**config.mk**
```make
export PLATFORM = ihp-sg13g2
export DESIGN_NAME = vga_plot_arbiter
export DESIGN_NICKNAME = d
export VERILOG_FILES = /design/src/rtl/othello_vga_pkg.sv /design/src/rtl/plot_rr_picker.sv /design/src/rtl/vga_plot_arbiter.sv
export SDC_FILE = /design/constraint.sdc
export NUM_CORES = 1
export LEC_CHECK = 0
export BUFFER_PORTS_ARGS = -buffer_cell sg13g2_buf_2
export CAP_MARGIN = 20
export CORE_MARGIN = 22
export CORE_UTILIZATION = 52
export CTS_CLUSTER_SIZE = 5
export DETAILED_ROUTE_END_ITERATION = 16
export PLACE_DENSITY = 0.87
export SLEW_MARGIN = 30
export SYNTH_ARGS = -nofsm -noshare
export SYNTH_HDL_FRONTEND = slang
export SYNTH_SLANG_ARGS = --single-unit
export TNS_END_PERCENT = 30
```
**constraint.sdc**
```tcl
create_clock -name clock -period 2.3 [get_ports clock]
set_clock_uncertainty 0.1 [all_clocks]
set_input_delay 0.115 -clock clock [delete_from_list [all_inputs] [get_ports clock]]
set_output_delay 0.115 -clock clock [all_outputs]
set_load 0.01 [all_outputs]
```
**src/rtl/othello_vga_pkg.sv**
```systemverilog
// Shared widths, requester indices and arbiter state encoding for the othello VGA pixel path.
package othello_vga_pkg;

    localparam int unsigned X_W      = 8;
    localparam int unsigned Y_W      = 7;
    localparam int unsigned COLOUR_W = 18;

    localparam int unsigned REQ_CURSOR = 0;
    localparam int unsigned REQ_REDRAW = 1;

    typedef enum logic {
        ARB_IDLE,
        ARB_OWN
    } arb_state_t;

endpackage

```
**src/rtl/plot_rr_picker.sv**
```systemverilog
// Combinational round-robin pick: first asserted req at or after ptr, wrapping to index 0.
module plot_rr_picker #(
    parameter int unsigned NUM_REQ = 2,
    parameter int unsigned PTR_W   = $clog2(NUM_REQ)
) (
    input  logic [NUM_REQ-1:0] req,
    input  logic [PTR_W-1:0]   ptr,
    output logic [NUM_REQ-1:0] winner,
    output logic               any
);

    logic [PTR_W-1:0] idx;
    logic             found;

    always_comb begin
        winner = '0;
        found  = 1'b0;
        idx    = '0;
        for (int unsigned k = 0; k < NUM_REQ; k++) begin
            idx = PTR_W'((32'(ptr) + k) % NUM_REQ);
            if (!found && req[idx]) begin
                winner[idx] = 1'b1;
                found       = 1'b1;
            end
        end
    end

    assign any = |req;

endmodule

```
**src/rtl/vga_plot_arbiter.sv**
```systemverilog
// Round-robin, burst-lockable arbiter sharing the vga_adapter pixel port among NUM_REQ producers.
// Optional per-requester accepted-pixel counters on pix_count when PLOT_ARB_COUNT_EN is defined.
module vga_plot_arbiter
    import othello_vga_pkg::*;
#(
    parameter int unsigned NUM_REQ   = 2,
    parameter int unsigned MAX_BURST = 64
) (
    input  logic                         clock,
    input  logic                         resetn,
    input  logic [NUM_REQ-1:0]           req,
    input  logic [NUM_REQ-1:0]           lock,
    input  logic [NUM_REQ*X_W-1:0]       x_in,
    input  logic [NUM_REQ*Y_W-1:0]       y_in,
    input  logic [NUM_REQ*COLOUR_W-1:0]  colour_in,
    output logic [NUM_REQ-1:0]           ack,
    output logic [NUM_REQ-1:0]           grant,
    output logic                         plot,
    output logic [X_W-1:0]               x,
    output logic [Y_W-1:0]               y,
    output logic [COLOUR_W-1:0]          colour,
    output logic                         busy
`ifdef PLOT_ARB_COUNT_EN
    ,
    output logic [NUM_REQ*16-1:0]        pix_count
`endif
);

    localparam int unsigned PTR_W = $clog2(NUM_REQ);
    localparam int unsigned CNT_W = $clog2(MAX_BURST + 1);

    arb_state_t          state;
    logic [PTR_W-1:0]    rr_ptr;
    logic [CNT_W-1:0]    count;

    logic [NUM_REQ-1:0]  winner;
    logic                any;

    logic                own_req;
    logic                own_lock;
    logic [PTR_W-1:0]    own_idx;
    logic [X_W-1:0]      own_x;
    logic [Y_W-1:0]      own_y;
    logic [COLOUR_W-1:0] own_colour;
    logic                own_ack;
    logic                burst_done;
    logic [PTR_W-1:0]    next_ptr;

    plot_rr_picker #(
        .NUM_REQ (NUM_REQ),
        .PTR_W   (PTR_W)
    ) u_picker (
        .req    (req),
        .ptr    (rr_ptr),
        .winner (winner),
        .any    (any)
    );

    // grant is one-hot in OWN, so this selects exactly the owner's lanes
    always_comb begin
        own_req    = 1'b0;
        own_lock   = 1'b0;
        own_idx    = '0;
        own_x      = '0;
        own_y      = '0;
        own_colour = '0;
        for (int unsigned i = 0; i < NUM_REQ; i++) begin
            if (grant[i]) begin
                own_req    = req[i];
                own_lock   = lock[i];
                own_idx    = PTR_W'(i);
                own_x      = x_in[i*X_W +: X_W];
                own_y      = y_in[i*Y_W +: Y_W];
                own_colour = colour_in[i*COLOUR_W +: COLOUR_W];
            end
        end
    end

    assign ack        = (state == ARB_OWN) ? (grant & req) : '0;
    assign own_ack    = (state == ARB_OWN) && own_req;
    assign burst_done = (count == CNT_W'(MAX_BURST - 1));
    assign next_ptr   = (own_idx == PTR_W'(NUM_REQ - 1)) ? '0 : own_idx + PTR_W'(1);
    assign busy       = (state == ARB_OWN);

    always_ff @(posedge clock or negedge resetn) begin
        if (!resetn) begin
            state  <= ARB_IDLE;
            grant  <= '0;
            rr_ptr <= '0;
            count  <= '0;
            plot   <= 1'b0;
            x      <= '0;
            y      <= '0;
            colour <= '0;
`ifdef PLOT_ARB_COUNT_EN
            pix_count <= '0;
`endif
        end else begin
            plot <= 1'b0;
            unique case (state)
                ARB_IDLE: begin
                    if (any) begin
                        grant <= winner;
                        count <= '0;
                        state <= ARB_OWN;
                    end
                end
                ARB_OWN: begin
                    if (own_ack) begin
                        plot   <= 1'b1;
                        x      <= own_x;
                        y      <= own_y;
                        colour <= own_colour;
                        count  <= count + CNT_W'(1);
                    end
                    // the burst cap overrides lock; the capping pixel is still plotted
                    if ((own_ack && burst_done) || (!own_req && !own_lock)) begin
                        state  <= ARB_IDLE;
                        grant  <= '0;
                        rr_ptr <= next_ptr;
                    end
                end
            endcase
`ifdef PLOT_ARB_COUNT_EN
            for (int unsigned i = 0; i < NUM_REQ; i++) begin
                if (ack[i]) begin
                    pix_count[i*16 +: 16] <= pix_count[i*16 +: 16] + 16'd1;
                end
            end
`endif
        end
    end

endmodule
```
==> results of run 1 <==
[cells in the mapped netlist, types with 3 or more instances]
| cell | n | area [sq um] |
|---|---|---|
| sg13g2_nand3_1 | 4 | 36.3 |
| sg13g2_inv_1 | 7 | 38.1 |
| sg13g2_nor2_1 | 4 | 29.0 |
| sg13g2_a22oi_1 | 37 | 401 |
| sg13g2_and2_1 | 4 | 36.3 |
| sg13g2_o21ai_1 | 52 | 472 |
| sg13g2_a21oi_1 | 4 | 36.3 |
| sg13g2_buf_2 | 5 | 45.4 |
| sg13g2_dfrbpq_1 | 45 | 2200 |
| sg13g2_buf_1 | 11 | 79.8 |
| sg13g2_a21o_1 | 5 | 63.5 |
| sg13g2_nand4_1 | 3 | 32.7 |
| sg13g2_nand3b_1 | 3 | 38.1 |
| sg13g2_buf_4 | 3 | 43.5 |
| sg13g2_nand2_1 | 41 | 298 |
| sg13g2_nand2b_1 | 3 | 27.2 |
[where the power goes]
group	internal [mW]	switching (mW)	total, mW
registers	1.53	0.140	1.67
logic	0.510	0.596	1.11
clock network	0.148	0.179	0.327
total	2.19	0.915	3.10
[stage by stage]
stage | hold slack, ns | total power, mW | std cells
final | 0.00918 | 3.10 | 414
after global routing | 0.000440 | 3.28 | 414
after CTS | 0.000261 | 3.08 | 410
after detailed placement | 0.175 | 2.67 | 360
after global placement | 0.171 | 2.64 | 360
after floorplan | 0.112 | 2.24 | 242
[layout make-up]
cell class / count / area (sq um) / share of cell area [%]
flip-flops and latches: 45 / 2200 / 37.5
inverters: 7 / 38.1 / 0.649
multi-input cells: 169 / 1580 / 26.9
clock buffers: 9 / 131 / 2.22
clock inverters: 3 / 16.3 / 0.278
repair buffers: 181 / 1900 / 32.4
[registers in the layout, summed over array words and instances (netlist names)]
name / flops
busy: 1
colour: 18
count: 7
grant: 2
plot: 1
rr_ptr: 1
x: 8
y: 7
[worst paths after layout]
path                       depth (start not counted)                  from                      to  slack (ns)
hold / removal                                     3         colour_in[34]  colour[16]$_DFFE_PN0P_       0.009
setup / recovery                                   6  grant[0]$_DFFE_PN0P_  colour[12]$_DFFE_PN0P_        0.40
min in group asynchronous                          1                resetn   colour[4]$_DFFE_PN0P_        0.02
setup reg to reg                                   6  grant[0]$_DFFE_PN0P_  colour[12]$_DFFE_PN0P_        0.40
max in group asynchronous                          3                resetn  colour[10]$_DFFE_PN0P_        1.56
hold reg to reg                                    2      y[4]$_DFFE_PN0P_        y[4]$_DFFE_PN0P_        0.19
[worst min-delay path, cell delays in order]
cell            delay, ns
sg13g2_buf_2         0.06
sg13g2_a22oi_1       0.08
sg13g2_o21ai_1       0.06
[layer usage]
metal   wire length [microns]  track usage (%)
Metal2                   6060             23.0
Metal3                   4720             13.0
Metal4                    560            0.241
Metal5                      0                0
[kinds of logic (layout without fill, tap and decap cells)]
group           after synthesis  after routing  synth area share, %
compound gates               98             98                 24.1
simple gates                 69             69                 14.1
flops                        45             45                 54.6
buf+inv                      28            200                 6.29
mux                           2              2                0.944
==> results.txt, run 1 <==
The flow ran to the end, and the final reports show no timing, DRC or antenna violations. The number of sinks on the clock net is 45. The core region area came out at ~0.0076 sq mm. Dividing the detail-routed wire length by the instance count gives roughly 27 microns. The detail route stage leaves a number of antenna-violating nets equal to 0. The die covers 0.0175 sq mm.

The average cell area after synthesis is between 15 and 20 sq um. The detailed router finished its first iteration with 187 violations. The count of buffers added by post-CTS timing repair for setup is 0. The maximum level of the CTS H-tree is 3. The power density normalized to cell area is around 530 mW/mm^2.

The largest driver fanout on the critical path is 8. The hold buffer count at cts came out at 38. The number of global-route vias before repair came out at about 2300. The initial antenna violation count was 0. The worst slack at placement came out at 0.864 ns. The max-fanout violation count came to 0. The count of input and output buffers is between 100 and 150. The number of detailed-routing iterations run before antenna repair came out at 4.

Data on the critical path is required at its endpoint by ~2.3 ns. The kind of start point of the critical path is a register. The horizontal die dimension came out at 132 microns.

The cell family contributing the most delay on the critical path is buffers and inverters. The number of nets in the layout came out at slightly below 500. The number of antenna diodes in the final layout is 0. The number of instances in the synthesized netlist is 242. The insertion delay to the later sink of the worst-skew pair is between 0.2 and 0.25 ns. The total count of hold-check failures in the final report came out at 0. The path category of the worst min-delay check is in -> reg.

The die outline height is between 100 and 150 microns. The top cell types in the final layout, fill and taps aside, are sg13g2_buf_2 (114), sg13g2_o21ai_1 (52), sg13g2_dfrbpq_1 (45), sg13g2_dlygate4sd3_1 (42), sg13g2_nand2_1 (41). The top achievable clock speed came out at 526 MHz. The slew of the pin with the lowest slew margin is roughly 0.33 ns. The cell area after synthesis came out at 0.00404 sq mm. The tree is rooted in a sg13g2_buf_4. The HPWL after detailed placement came out at between 8000 and 9000 microns. The final route contains around 2400 vias. Setup violations remaining at the end of the flow were counted as 0. The tool flagged a number of max-cap violations equal to 0.

At the end of routability-driven placement, the weighted congestion stood at 0.574. The static power due to leakage came out at 159 nW. The post-layout instance area is around 0.006 sq mm. Setup repair after global routing left no endpoint under its margin.

The ratio of cells with drive above 1 in the final layout came out at roughly 30%. The worst stage delay on the critical path is ~0.40 ns. The clock period minus final worst setup slack is ~1.9 ns. The wire length reported by the detailed router is around 11000 microns.

The total negative slack for setup checks is 0 ns. The number of gates resized after cts came out at 0. Global routing finished with a remaining overflow of 0.

The worst max-slew margin expressed relative to the limit came out at about 87%. The capturing element type of the critical path is a register. The final critical path takes up between 80% and 90% of the cycle. The wire length of the first global-routing pass is between 15000 and 20000 microns. After synthesis, the netlist uses 23 different library cells. The maximum number of pins on one net before global-route repair came out at 9.

The max-slew violation count came out at 0. The data arrival at the endpoint of the critical path came out at around 1.9 ns. The total clock buffers created by CTS came out at 9. The synthesized netlist net count came out at around 310. Dividing the detail-routed via count by the number of cells gives 5.84.

The layout filler cell count came out at around 330. TritonCTS built the clock tree. Measured on the finished design, the core utilization comes to 76.9%.

The leading register cell type out of synthesis is sg13g2_dfrbpq_1. The synthesis warning total is 1. The cell area after placement came out at ~0.005 sq mm.

The register bit count reported by yosys is 45. Across every metal layer, demand over resource in global routing totals 8.73%. Row generation in the floorplan step produced 23 rows.

Counting stages on the worst path, the most repeated cell is sg13g2_buf_1. The top-level port count came out at 111. The signal on the critical path passes through nor2b_1, buf_1, buf_1, a22oi_1, dlygate4sd3_1, o21ai_1. The effective utilization at floorplan is 52.9%. The number of buffer and inverter instances along the worst setup path is 3. Among all stages on the critical path, the largest delay is contributed by sg13g2_dlygate4sd3_1. In this run the deepest clock path goes through 2 buffers.

The most common cell after layout, fill and taps aside is sg13g2_buf_2. The clock transition at the register clock pins on the worst setup and hold paths after CTS came out at about 0.05 ns. The DRC violations left is 0. The worst vdd rail ir drop is roughly 7.2 mV. The area growth from synthesis to layout is 45.4%. The number of tap cells inserted came out at 0. The sequential-to-total area share from yosys stat is about 55%. The setup slack after layout came out at 0.400 ns. The start-to-end type of the worst setup path is reg -> reg.
Note: power is estimated with default switching activity, not from simulation.
==> run 2: changes to the inputs <==
ABC_AREA = 1   (was unset)
CORE_UTILIZATION = 47   (was 52)
PLACE_DENSITY = 0.81   (was 0.87)
clock period = 2 ns   (was 2.3 ns; I/O delays follow)
==> run 2 against run 1 <==
Routed wire length is 15% lower. Utilization is 5.9 points lower. Worst hold slack worse by 0.0046 ns. Critical path type unchanged. Largest power group unchanged. Highest routed layer unchanged.
==> results.txt, run 2 <==
The flow ran to the end, and the final reports show no timing, DRC or antenna violations. The number of antenna diodes is 0 (unchanged). The CTS tree is done.

The number of antenna-violating nets in the routed design is 0 (unchanged). The clock transition at the register clock pins on the worst setup and hold paths after CTS came out at 0.04 ns (about the same). The number of detailed-routing iterations run before antenna repair is 4 (unchanged). The required time reported for the critical path endpoint came out at 2.00 ns (-0.29 ns). The number of nets in the layout came out at 458 (-5.6%). The length of routed wiring on Metal2 is 5350 microns (-12%).

The top achievable clock speed is 590 MHz (+12%). The number of instances in the synthesized netlist is 221 (-8.7%). The worst min-delay path endpoint is colour[11]$_DFFE_PN0P_. The horizontal die dimension is 133 microns (+0.73%). The largest driver fanout on the critical path came out at 8 (unchanged). The clock share of power was 10.2% (-0.3 points). The register bit count reported by yosys is 45 (unchanged). The number of max-cap violations came to 0 (unchanged). The maximum number of pins on one net before global-route repair came out at 9 (unchanged). The detailed router's first-iteration violation count came to 58 (-69%). The slew of the pin with the lowest slew margin is 0.272 ns (-0.0602 ns). The count of buffers added by post-CTS timing repair for setup is 0 (unchanged). The switching share of power was 28.3% (-1.2 points).

In this run the critical register-to-register path is captured at colour[5]$_DFFE_PN0P_. The worst max-slew margin expressed relative to the limit came out at 89.2% (+2.4 points). The start point of the worst hold path is colour_in[11]. The initial antenna violation count came to 0 (unchanged). The commonest cells after synthesis are sg13g2_dfrbpq_1 (45), sg13g2_a21oi_1 (42), sg13g2_nor2_1 (42). The DRC violations left is 0 (unchanged). The fraction of the core area covered by cells at the end of the flow was 71.0% (-5.9 points). In the layout the commonest cells are sg13g2_buf_2 (115), sg13g2_dfrbpq_1 (45), sg13g2_a21oi_1 (42), sg13g2_nor2_1 (42), sg13g2_a22oi_1 (33). The dominant combinational cell family by area after synthesis is compound AO/OA/AOI/OAI gates. The most common cell in the synthesized netlist is sg13g2_dfrbpq_1. The max-slew violation count came to 0 (unchanged). The largest area contributor in the synthesized netlist is sg13g2_dfrbpq_1.

In the final layout, the registers with the most flip-flops are colour (18), x (8). The synthesized netlist net count came to 293 (-6.7%). The ratio of cells with drive above 1 in the final layout came to 33.9% (+3.9 points). The total vias in the final route is 2106 (-13%).

The count of input and output buffers is 110 (unchanged). The synthesis warning total came out at 1 (unchanged). The wire length of the first global-routing pass is 14700 microns (-11%). The total track usage came out at 7.61% (-1.1 points). The proportion of power drawn by combinational gates came to 33.5% (-2.1 points). The data arrival at the endpoint of the critical path came out at 1.69 ns (-0.20 ns). The HPWL after detailed placement is 7620 microns (-6.9%). The routed length on Metal3 came to 4230 microns (-10%). The worst slack at placement is 0.508 ns (-0.356 ns).

The worst vdd rail ir drop is 4.79 mV (-33%). The path category of the worst min-delay check is in -> reg. The maximum clock insertion buffer count came to 2 (unchanged). The cell-internal power came out at 2.48 mW (+13%). The routability congestion estimate from global placement was 0.575 (+0.19%). The number of distinct library cells after synthesis came to 16 (-30%). The flip-flop count of the largest register, all copies and words added came to 18 (unchanged). The average cell area after synthesis came out at 16.9 sq um (+1.1%). By area the synthesized netlist is led by sg13g2_dfrbpq_1 (59%), sg13g2_a21oi_1 (10%), sg13g2_a22oi_1 (9.6%). The post-synthesis mux area share is 0% (-0.94 points). STA classifies the critical path endpoint as a register. The vias per cell came out at 5.44 (-6.8%). The power density normalized to cell area came to 632 mW/mm^2 (+20%). The cell area after synthesis came out at 0.00373 sq mm (-7.6%).

The number of global-route vias before repair is 2225 (-4.8%). The overall power came out at 3.46 mW (+12%). The xor and xnor area share after synthesis was 0% (unchanged). The die area is 0.0177 sq mm (+1.5%). The total negative slack for setup checks was 0 ns (unchanged). The net switching power figure is 0.979 mW (+7.0%).

The setup slack of the most critical reg-to-reg path came out at 0.31 ns (-0.09 ns). The area of combinational cells with multiple inputs is 0.00132 sq mm (-17%). The area fraction of the dominant cell type after synthesis is 59.1% (+4.5 points). The total clock buffers created by CTS came out at 9 (unchanged). The fraction of the mapped netlist area in simple logic gates is 13.8% (-0.25 points). The placement row count came out at 23 (unchanged). The static power due to leakage was 187 nW (+18%). The clock period minus final worst setup slack came to 1.69 ns (-0.206 ns). The number of instances in the placed design was 343 (-4.7%). The maximum level of the CTS H-tree is 3 (unchanged).

The amount of wire on Metal4 after detailed routing is 74 microns (-87%). The area fraction in compound gates after synthesis came out at 21.5% (-2.6 points). The number of tap cells inserted came out at 0 (unchanged). The kind of start point of the critical path is a register.

The number of gates resized after cts was 0 (unchanged). The library cell used most frequently in the layout, excluding fill and tap cells, is sg13g2_buf_2. colour holds more flip-flops than any other register. The critical path is of the reg -> reg type. The number of cell instances on the worst register-to-register path came to 6 (unchanged). Setup repair after global routing left no endpoint under its margin. The die outline height came out at 133 microns (+0.73%). The top-level port count came out at 111 (unchanged). The max-fanout violation count came out at 0 (unchanged). The layout filler cell count is 349 (+6.4%). The effective utilization at floorplan is 48.3% (-4.6 points). The total global routing overflow is 0 (unchanged). The total count of hold-check failures in the final report is 0 (unchanged).

The per-cell routed wire length was 25.0 microns (-8.9%). The area growth from synthesis to layout is 46.8%. The flip-flop and latch area is 0.00220 sq mm (unchanged).

The number of sinks on the clock net came to 45 (unchanged). The startpoint of the worst register-to-register path is grant[1]$_DFFE_PN0P_. The portion of total power attributed to sequential cells came out at 56.3% (+2.5 points). The wire length reported by the detailed router came out at 9660 microns (-15%). The setup violation total in the final timing report is 0 (unchanged).

The setup slack after layout is 0.306 ns (-0.0944 ns). The buffer type at the clock tree root is sg13g2_buf_4. Among all flip-flop cells after synthesis, the most frequent one is sg13g2_dfrbpq_1. The fraction of the cycle the final worst path needs is 84.7% (+2.1 points). The instance count along the most critical hold path came out at 3 (unchanged). The count of placed standard cells in the final layout, fillers left out is 387 (-6.5%). The insertion delay to the later sink of the worst-skew pair came out at 0.22 ns (-0.02 ns). The core region area came out at 0.00772 sq mm (+1.1%). The sequential-to-total area share from yosys stat came out at 59.1% (+4.5 points).
-- run 2: through the flow --
step	area [sq um]	hold WS (ns)
after floorplan	3730	0.0970
after global placement	4810	0.181
after detailed placement	4810	0.186
after CTS	5400	0.000391
after global routing	5480	0.000366
final	5480	0.00461
-- run 2: per-layer routing --
layer,up-vias,global-route usage [%],share of wire (%)
Metal1,1139,-,-
Metal2,945,19.4,55
Metal3,22,12.0,44
Metal4,0,0,0.77
Metal5,-,0,0
-- run 2: what timing repair did --
item                                    4_1_cts  5_1_grt
endpoints found under the setup margin        0        0
hold endpoints to repair                     24        5
hold buffers                                 27        5
-- run 2: kinds of logic (layout without fill, tap and decap cells) --
kind of cell    Yosys count  in the layout
buf+inv                  29            195
simple gates             65             65
flops                    45             45
compound gates           82             82
-- run 2: power by group through the flow --
stage	Clock, mW	Combinational, mW	Sequential [mW]
final	0.352	1.16	1.95
after CTS	0.364	1.17	1.95
after global routing	0.391	1.32	1.99
after global placement	0	1.08	1.95
after detailed placement	0	1.11	1.96
after floorplan	0	0.532	2.00
-- run 2: worst max path at each step --
| stage | from | to | slack [ns] | depth (start not counted) |
|---|---|---|---|---|
| 6_report | grant[1]$_DFFE_PN0P_ | colour[5]$_DFFE_PN0P_ | 0.31 | 6 |
| 5_1_grt | grant[1]$_DFFE_PN0P_ | colour[5]$_DFFE_PN0P_ | 0.17 | 6 |
| 4_1_cts | grant[1]$_DFFE_PN0P_ | colour[5]$_DFFE_PN0P_ | 0.30 | 6 |
| 3_5_place_dp | grant[1]$_DFFE_PN0P_ | colour[10]$_DFFE_PN0P_ | 0.51 | 7 |
| 3_3_place_gp | grant[1]$_DFFE_PN0P_ | colour[7]$_DFFE_PN0P_ | 0.58 | 7 |
| 2_1_floorplan | busy$_DFF_PN0_ | rr_ptr$_DFFE_PN0P_ | 0.94 | 7 |
-- run 2: worst max-delay path: stages (launching register included) --
cell and delay [ns]:
sg13g2_dfrbpq_1 0.29, sg13g2_buf_1 0.22, sg13g2_buf_1 0.21, sg13g2_buf_1 0.19, sg13g2_a22oi_1 0.09, sg13g2_dlygate4sd3_1 0.40
sg13g2_a21oi_1 0.07
-- run 2: area by class of cell --
cell class	instances	share of cell area [%]
flip-flops and latches	45	40.2
inverters	13	1.36
multi-input cells	147	24.1
clock inverters	3	0.298
clock buffers	9	2.38
repair buffers	170	31.6
==> run 3: changes to the inputs <==
CORE_UTILIZATION = 43   (was 47)
PLACE_DENSITY = 0.78   (was 0.81)
clock period = 1.5 ns   (was 2 ns; I/O delays follow)
==> run 3 against run 2 <==
Die area up 6.2%. Power rose by 41%. Non-clock buffer count is 39 higher. Routed wire length rose by 20%. Worst hold slack worse by 0.00073 ns. Combinational power up 56%. Design area increased by 11%. Register-to-register slack got worse by 0.21 ns. Critical endpoint is now y[6]$_DFFE_PN0P_. Largest power group unchanged.
==> results.txt, run 3 (synthesis results as in run 2) <==
The path class of the tightest hold or removal check is in -> reg. The count of input and output buffers was 110 (unchanged). The area growth from synthesis to layout came out at 62.7%. The wire length reported by the detailed router came out at 11600 microns (+20%). The setup slack of the most critical reg-to-reg path came to 0.1 ns (-0.21 ns). The top-level port count came out at 111 (unchanged).

The detailed router's first-iteration violation count is 119 (+110%). The routed length on Metal3 is 4670 microns (+10%). The total clock buffers created by CTS came out at 9 (unchanged). The clock period minus final worst setup slack is 1.40 ns (-0.293 ns). The placement row count is 24 (+4.3%). The power density normalized to cell area is 806 mW/mm^2 (+27%). The ratio of cells with drive above 1 in the final layout is 31.2% (-2.6 points).

The required time reported for the critical path endpoint came to 1.51 ns (-0.49 ns). The routability congestion estimate from global placement came out at 0.598 (+3.9%). The max-fanout violation count was 0 (unchanged). Metal2 is the most crowded layer. The worst-path cell with the longest stage delay is sg13g2_dlygate4sd3_1.

The maximum level of the CTS H-tree is 3 (unchanged). The area of combinational cells with multiple inputs is 0.00132 sq mm (unchanged). The maximum clock insertion buffer count is 2 (unchanged).

The net switching power figure came to 1.39 mW (+42%). The cell-internal power is 3.50 mW (+41%). The register bank with the most flops is colour. The number of global-route vias before repair was 2363 (+6.2%). The wire length of the first global-routing pass is 17000 microns (+16%). The number of antenna diodes came out at 0 (unchanged). The worst max-slew margin expressed relative to the limit is 90.7% (+1.6 points). The fraction of Metal2 tracks used by global routing is 22.1% (+2.7 points). The die area came out at 0.0188 sq mm (+6.2%). TritonCTS built the clock tree. The slew of the pin with the lowest slew margin came out at 0.233 ns (-0.0391 ns). The Metal3 capacity usage during global routing came out at 11.7% (-0.31 points). The worst slack at placement is 0.205 ns (-0.303 ns). The number of detailed-routing iterations run before antenna repair came out at 5 (+1). The flip-flop and latch area is 0.00220 sq mm (unchanged). The number of tap cells inserted came to 0 (unchanged).

The total global routing overflow is 0 (unchanged). The die outline height came out at 137 microns (+3.0%). The effective utilization at floorplan is 44.4% (-3.9 points). The number of nets in the layout came to 497 (+8.5%).

The buffer type at the clock tree root is sg13g2_buf_4. The fraction of the cycle the final worst path needs is 93.4% (+8.7 points). The largest registers in the layout are colour (18), x (8). The static power due to leakage was 200 nW (+7.1%).

The largest driver fanout on the critical path came out at 8 (unchanged). The setup violation total in the final timing report came out at 0 (unchanged). The total track usage came to 8.25% (+0.65 points). Leaving out fill and tap cells, the most frequent cell in the layout is sg13g2_buf_2. The horizontal die dimension came out at 137 microns (+3.0%).

The number of max-cap violations is 0 (unchanged). The insertion delay to the later sink of the worst-skew pair came out at 0.23 ns (about the same). The HPWL after detailed placement came out at 8020 microns (+5.2%).

The flip-flop count of the largest register, all copies and words added is 18 (unchanged). The flow ran to the end, and the final reports show no timing, DRC or antenna violations. The Metal4 track demand over resource in global routing came out at 0.712% (+0.71 points).

Walking the worst path, the cells encountered are buf_4, buf_1, a22oi_1, dlygate4sd3_1, a21oi_1. The proportion of power drawn by combinational gates came out at 37.0% (+3.5 points). The vias per cell is 5.73 (+5.4%). The top cell types in the final layout, fill and taps aside, are sg13g2_buf_2 (114), sg13g2_dlygate4sd3_1 (62), sg13g2_dfrbpq_1 (45), sg13g2_a21oi_1 (42), sg13g2_nor2_1 (42).

The maximum number of pins on one net before global-route repair came out at 9 (unchanged). Setup repair after global routing left no endpoint under its margin. The critical path is of the reg -> reg type.

The number of antenna-violating nets in the routed design is 0 (unchanged). The switching share of power was 28.5% (+0.20 points). The clock transition at the register clock pins on the worst setup and hold paths after CTS is 0.05 ns (about the same).

The length of routed wiring on Metal2 is 6270 microns (+17%). The DRC violations left was 0 (unchanged). The top achievable clock speed is 714 MHz (+21%). The core region area was 0.00840 sq mm (+8.9%). The total count of hold-check failures in the final report came out at 0 (unchanged). The worst stage delay on the critical path came out at 0.40 ns (about the same). The layout filler cell count is 382 (+9.5%). The initial antenna violation count is 0 (unchanged). The kind of start point of the critical path is a register.

The worst vdd rail ir drop is 7.51 mV (+57%). The total negative slack for setup checks came out at 0 ns (unchanged). The worst setup path is captured at a register.

The clock share of power came to 10.0% (-0.2 points). The amount of wire on Metal4 after detailed routing is 643 microns (+770%). The number of sinks on the clock net was 45 (unchanged). The total vias in the final route is 2443 (+16%).

The data arrival at the endpoint of the critical path is 1.41 ns (-0.28 ns). The setup slack after layout came out at 0.0987 ns (-0.207 ns). The portion of total power attributed to sequential cells came out at 53.0% (-3.3 points). The per-cell routed wire length came out at 27.2 microns (+8.9%). The max-slew violation count is 0 (unchanged).
-- run 3: worst paths after layout --
path                                      startpoint                      to  cells after the start
worst max-delay path            grant[1]$_DFFE_PN0P_        y[6]$_DFFE_PN0P_                      5
min in group asynchronous                     resetn        x[3]$_DFFE_PN0P_                      2
worst min-delay path                         x_in[6]        x[6]$_DFFE_PN0P_                      3
worst max register to register  grant[1]$_DFFE_PN0P_        y[6]$_DFFE_PN0P_                      5
max in group asynchronous                     resetn  colour[12]$_DFFE_PN0P_                      4
worst min register to register  count[1]$_DFFE_PN0P_    count[1]$_DFFE_PN0P_                      2
-- run 3: area by class of cell --
cell class	instances	area share, %
clock buffer	9	2.15
timing repair buffer	209	38.3
clock inverter	3	0.269
multi-input combinational	147	21.7
inverter	13	1.23
sequential	45	36.3
-- run 3: metal layers --
layer | share of wire [%] | vias to the layer above
Metal5 | 0 | -
Metal1 | - | 1229
Metal2 | 54 | 1124
Metal3 | 40 | 90
Metal4 | 5.6 | 0
-- run 3: per-stage QoR --
| stage | hold slack, ns | std cells | utilization (%) | total power [mW] | area, sq um |
|---|---|---|---|---|---|
| after global routing | 0.00587 | 426 | 72.2 | 5.16 | 6070 |
| after global placement | 0.182 | 350 | 57.9 | 4.07 | 4870 |
| after CTS | 0.000315 | 424 | 71.7 | 4.85 | 6030 |
| after floorplan | 0.0720 | 221 | - | 3.38 | 3730 |
| final | 0.00388 | 426 | 72.2 | 4.89 | 6070 |
| after detailed placement | 0.190 | 350 | 57.9 | 4.13 | 4870 |
-- run 3: power groups by stage --
stage                     clock (mW)  sequential [mW]  combinational, mW
after CTS                      0.497             2.59               1.76
after global routing           0.541             2.64               1.98
final                          0.487             2.59               1.81
after global placement             0             2.59               1.48
after detailed placement           0             2.61               1.52
after floorplan                    0             2.67              0.710
-- run 3: critical path: cells and delay by family, from the launching register on --
family,cells,cell delay [ns]
flops,1,0.28
compound gates,2,0.19
buf+inv,3,0.71
-- run 3: what timing repair did --
item / CTS / global route
endpoints found under the hold margin: 36 / 0
setup endpoints to repair: 0 / 12
setup buffers: 0 / 2
hold buffers: 62 / 0
gates resized for setup: 0 / 4
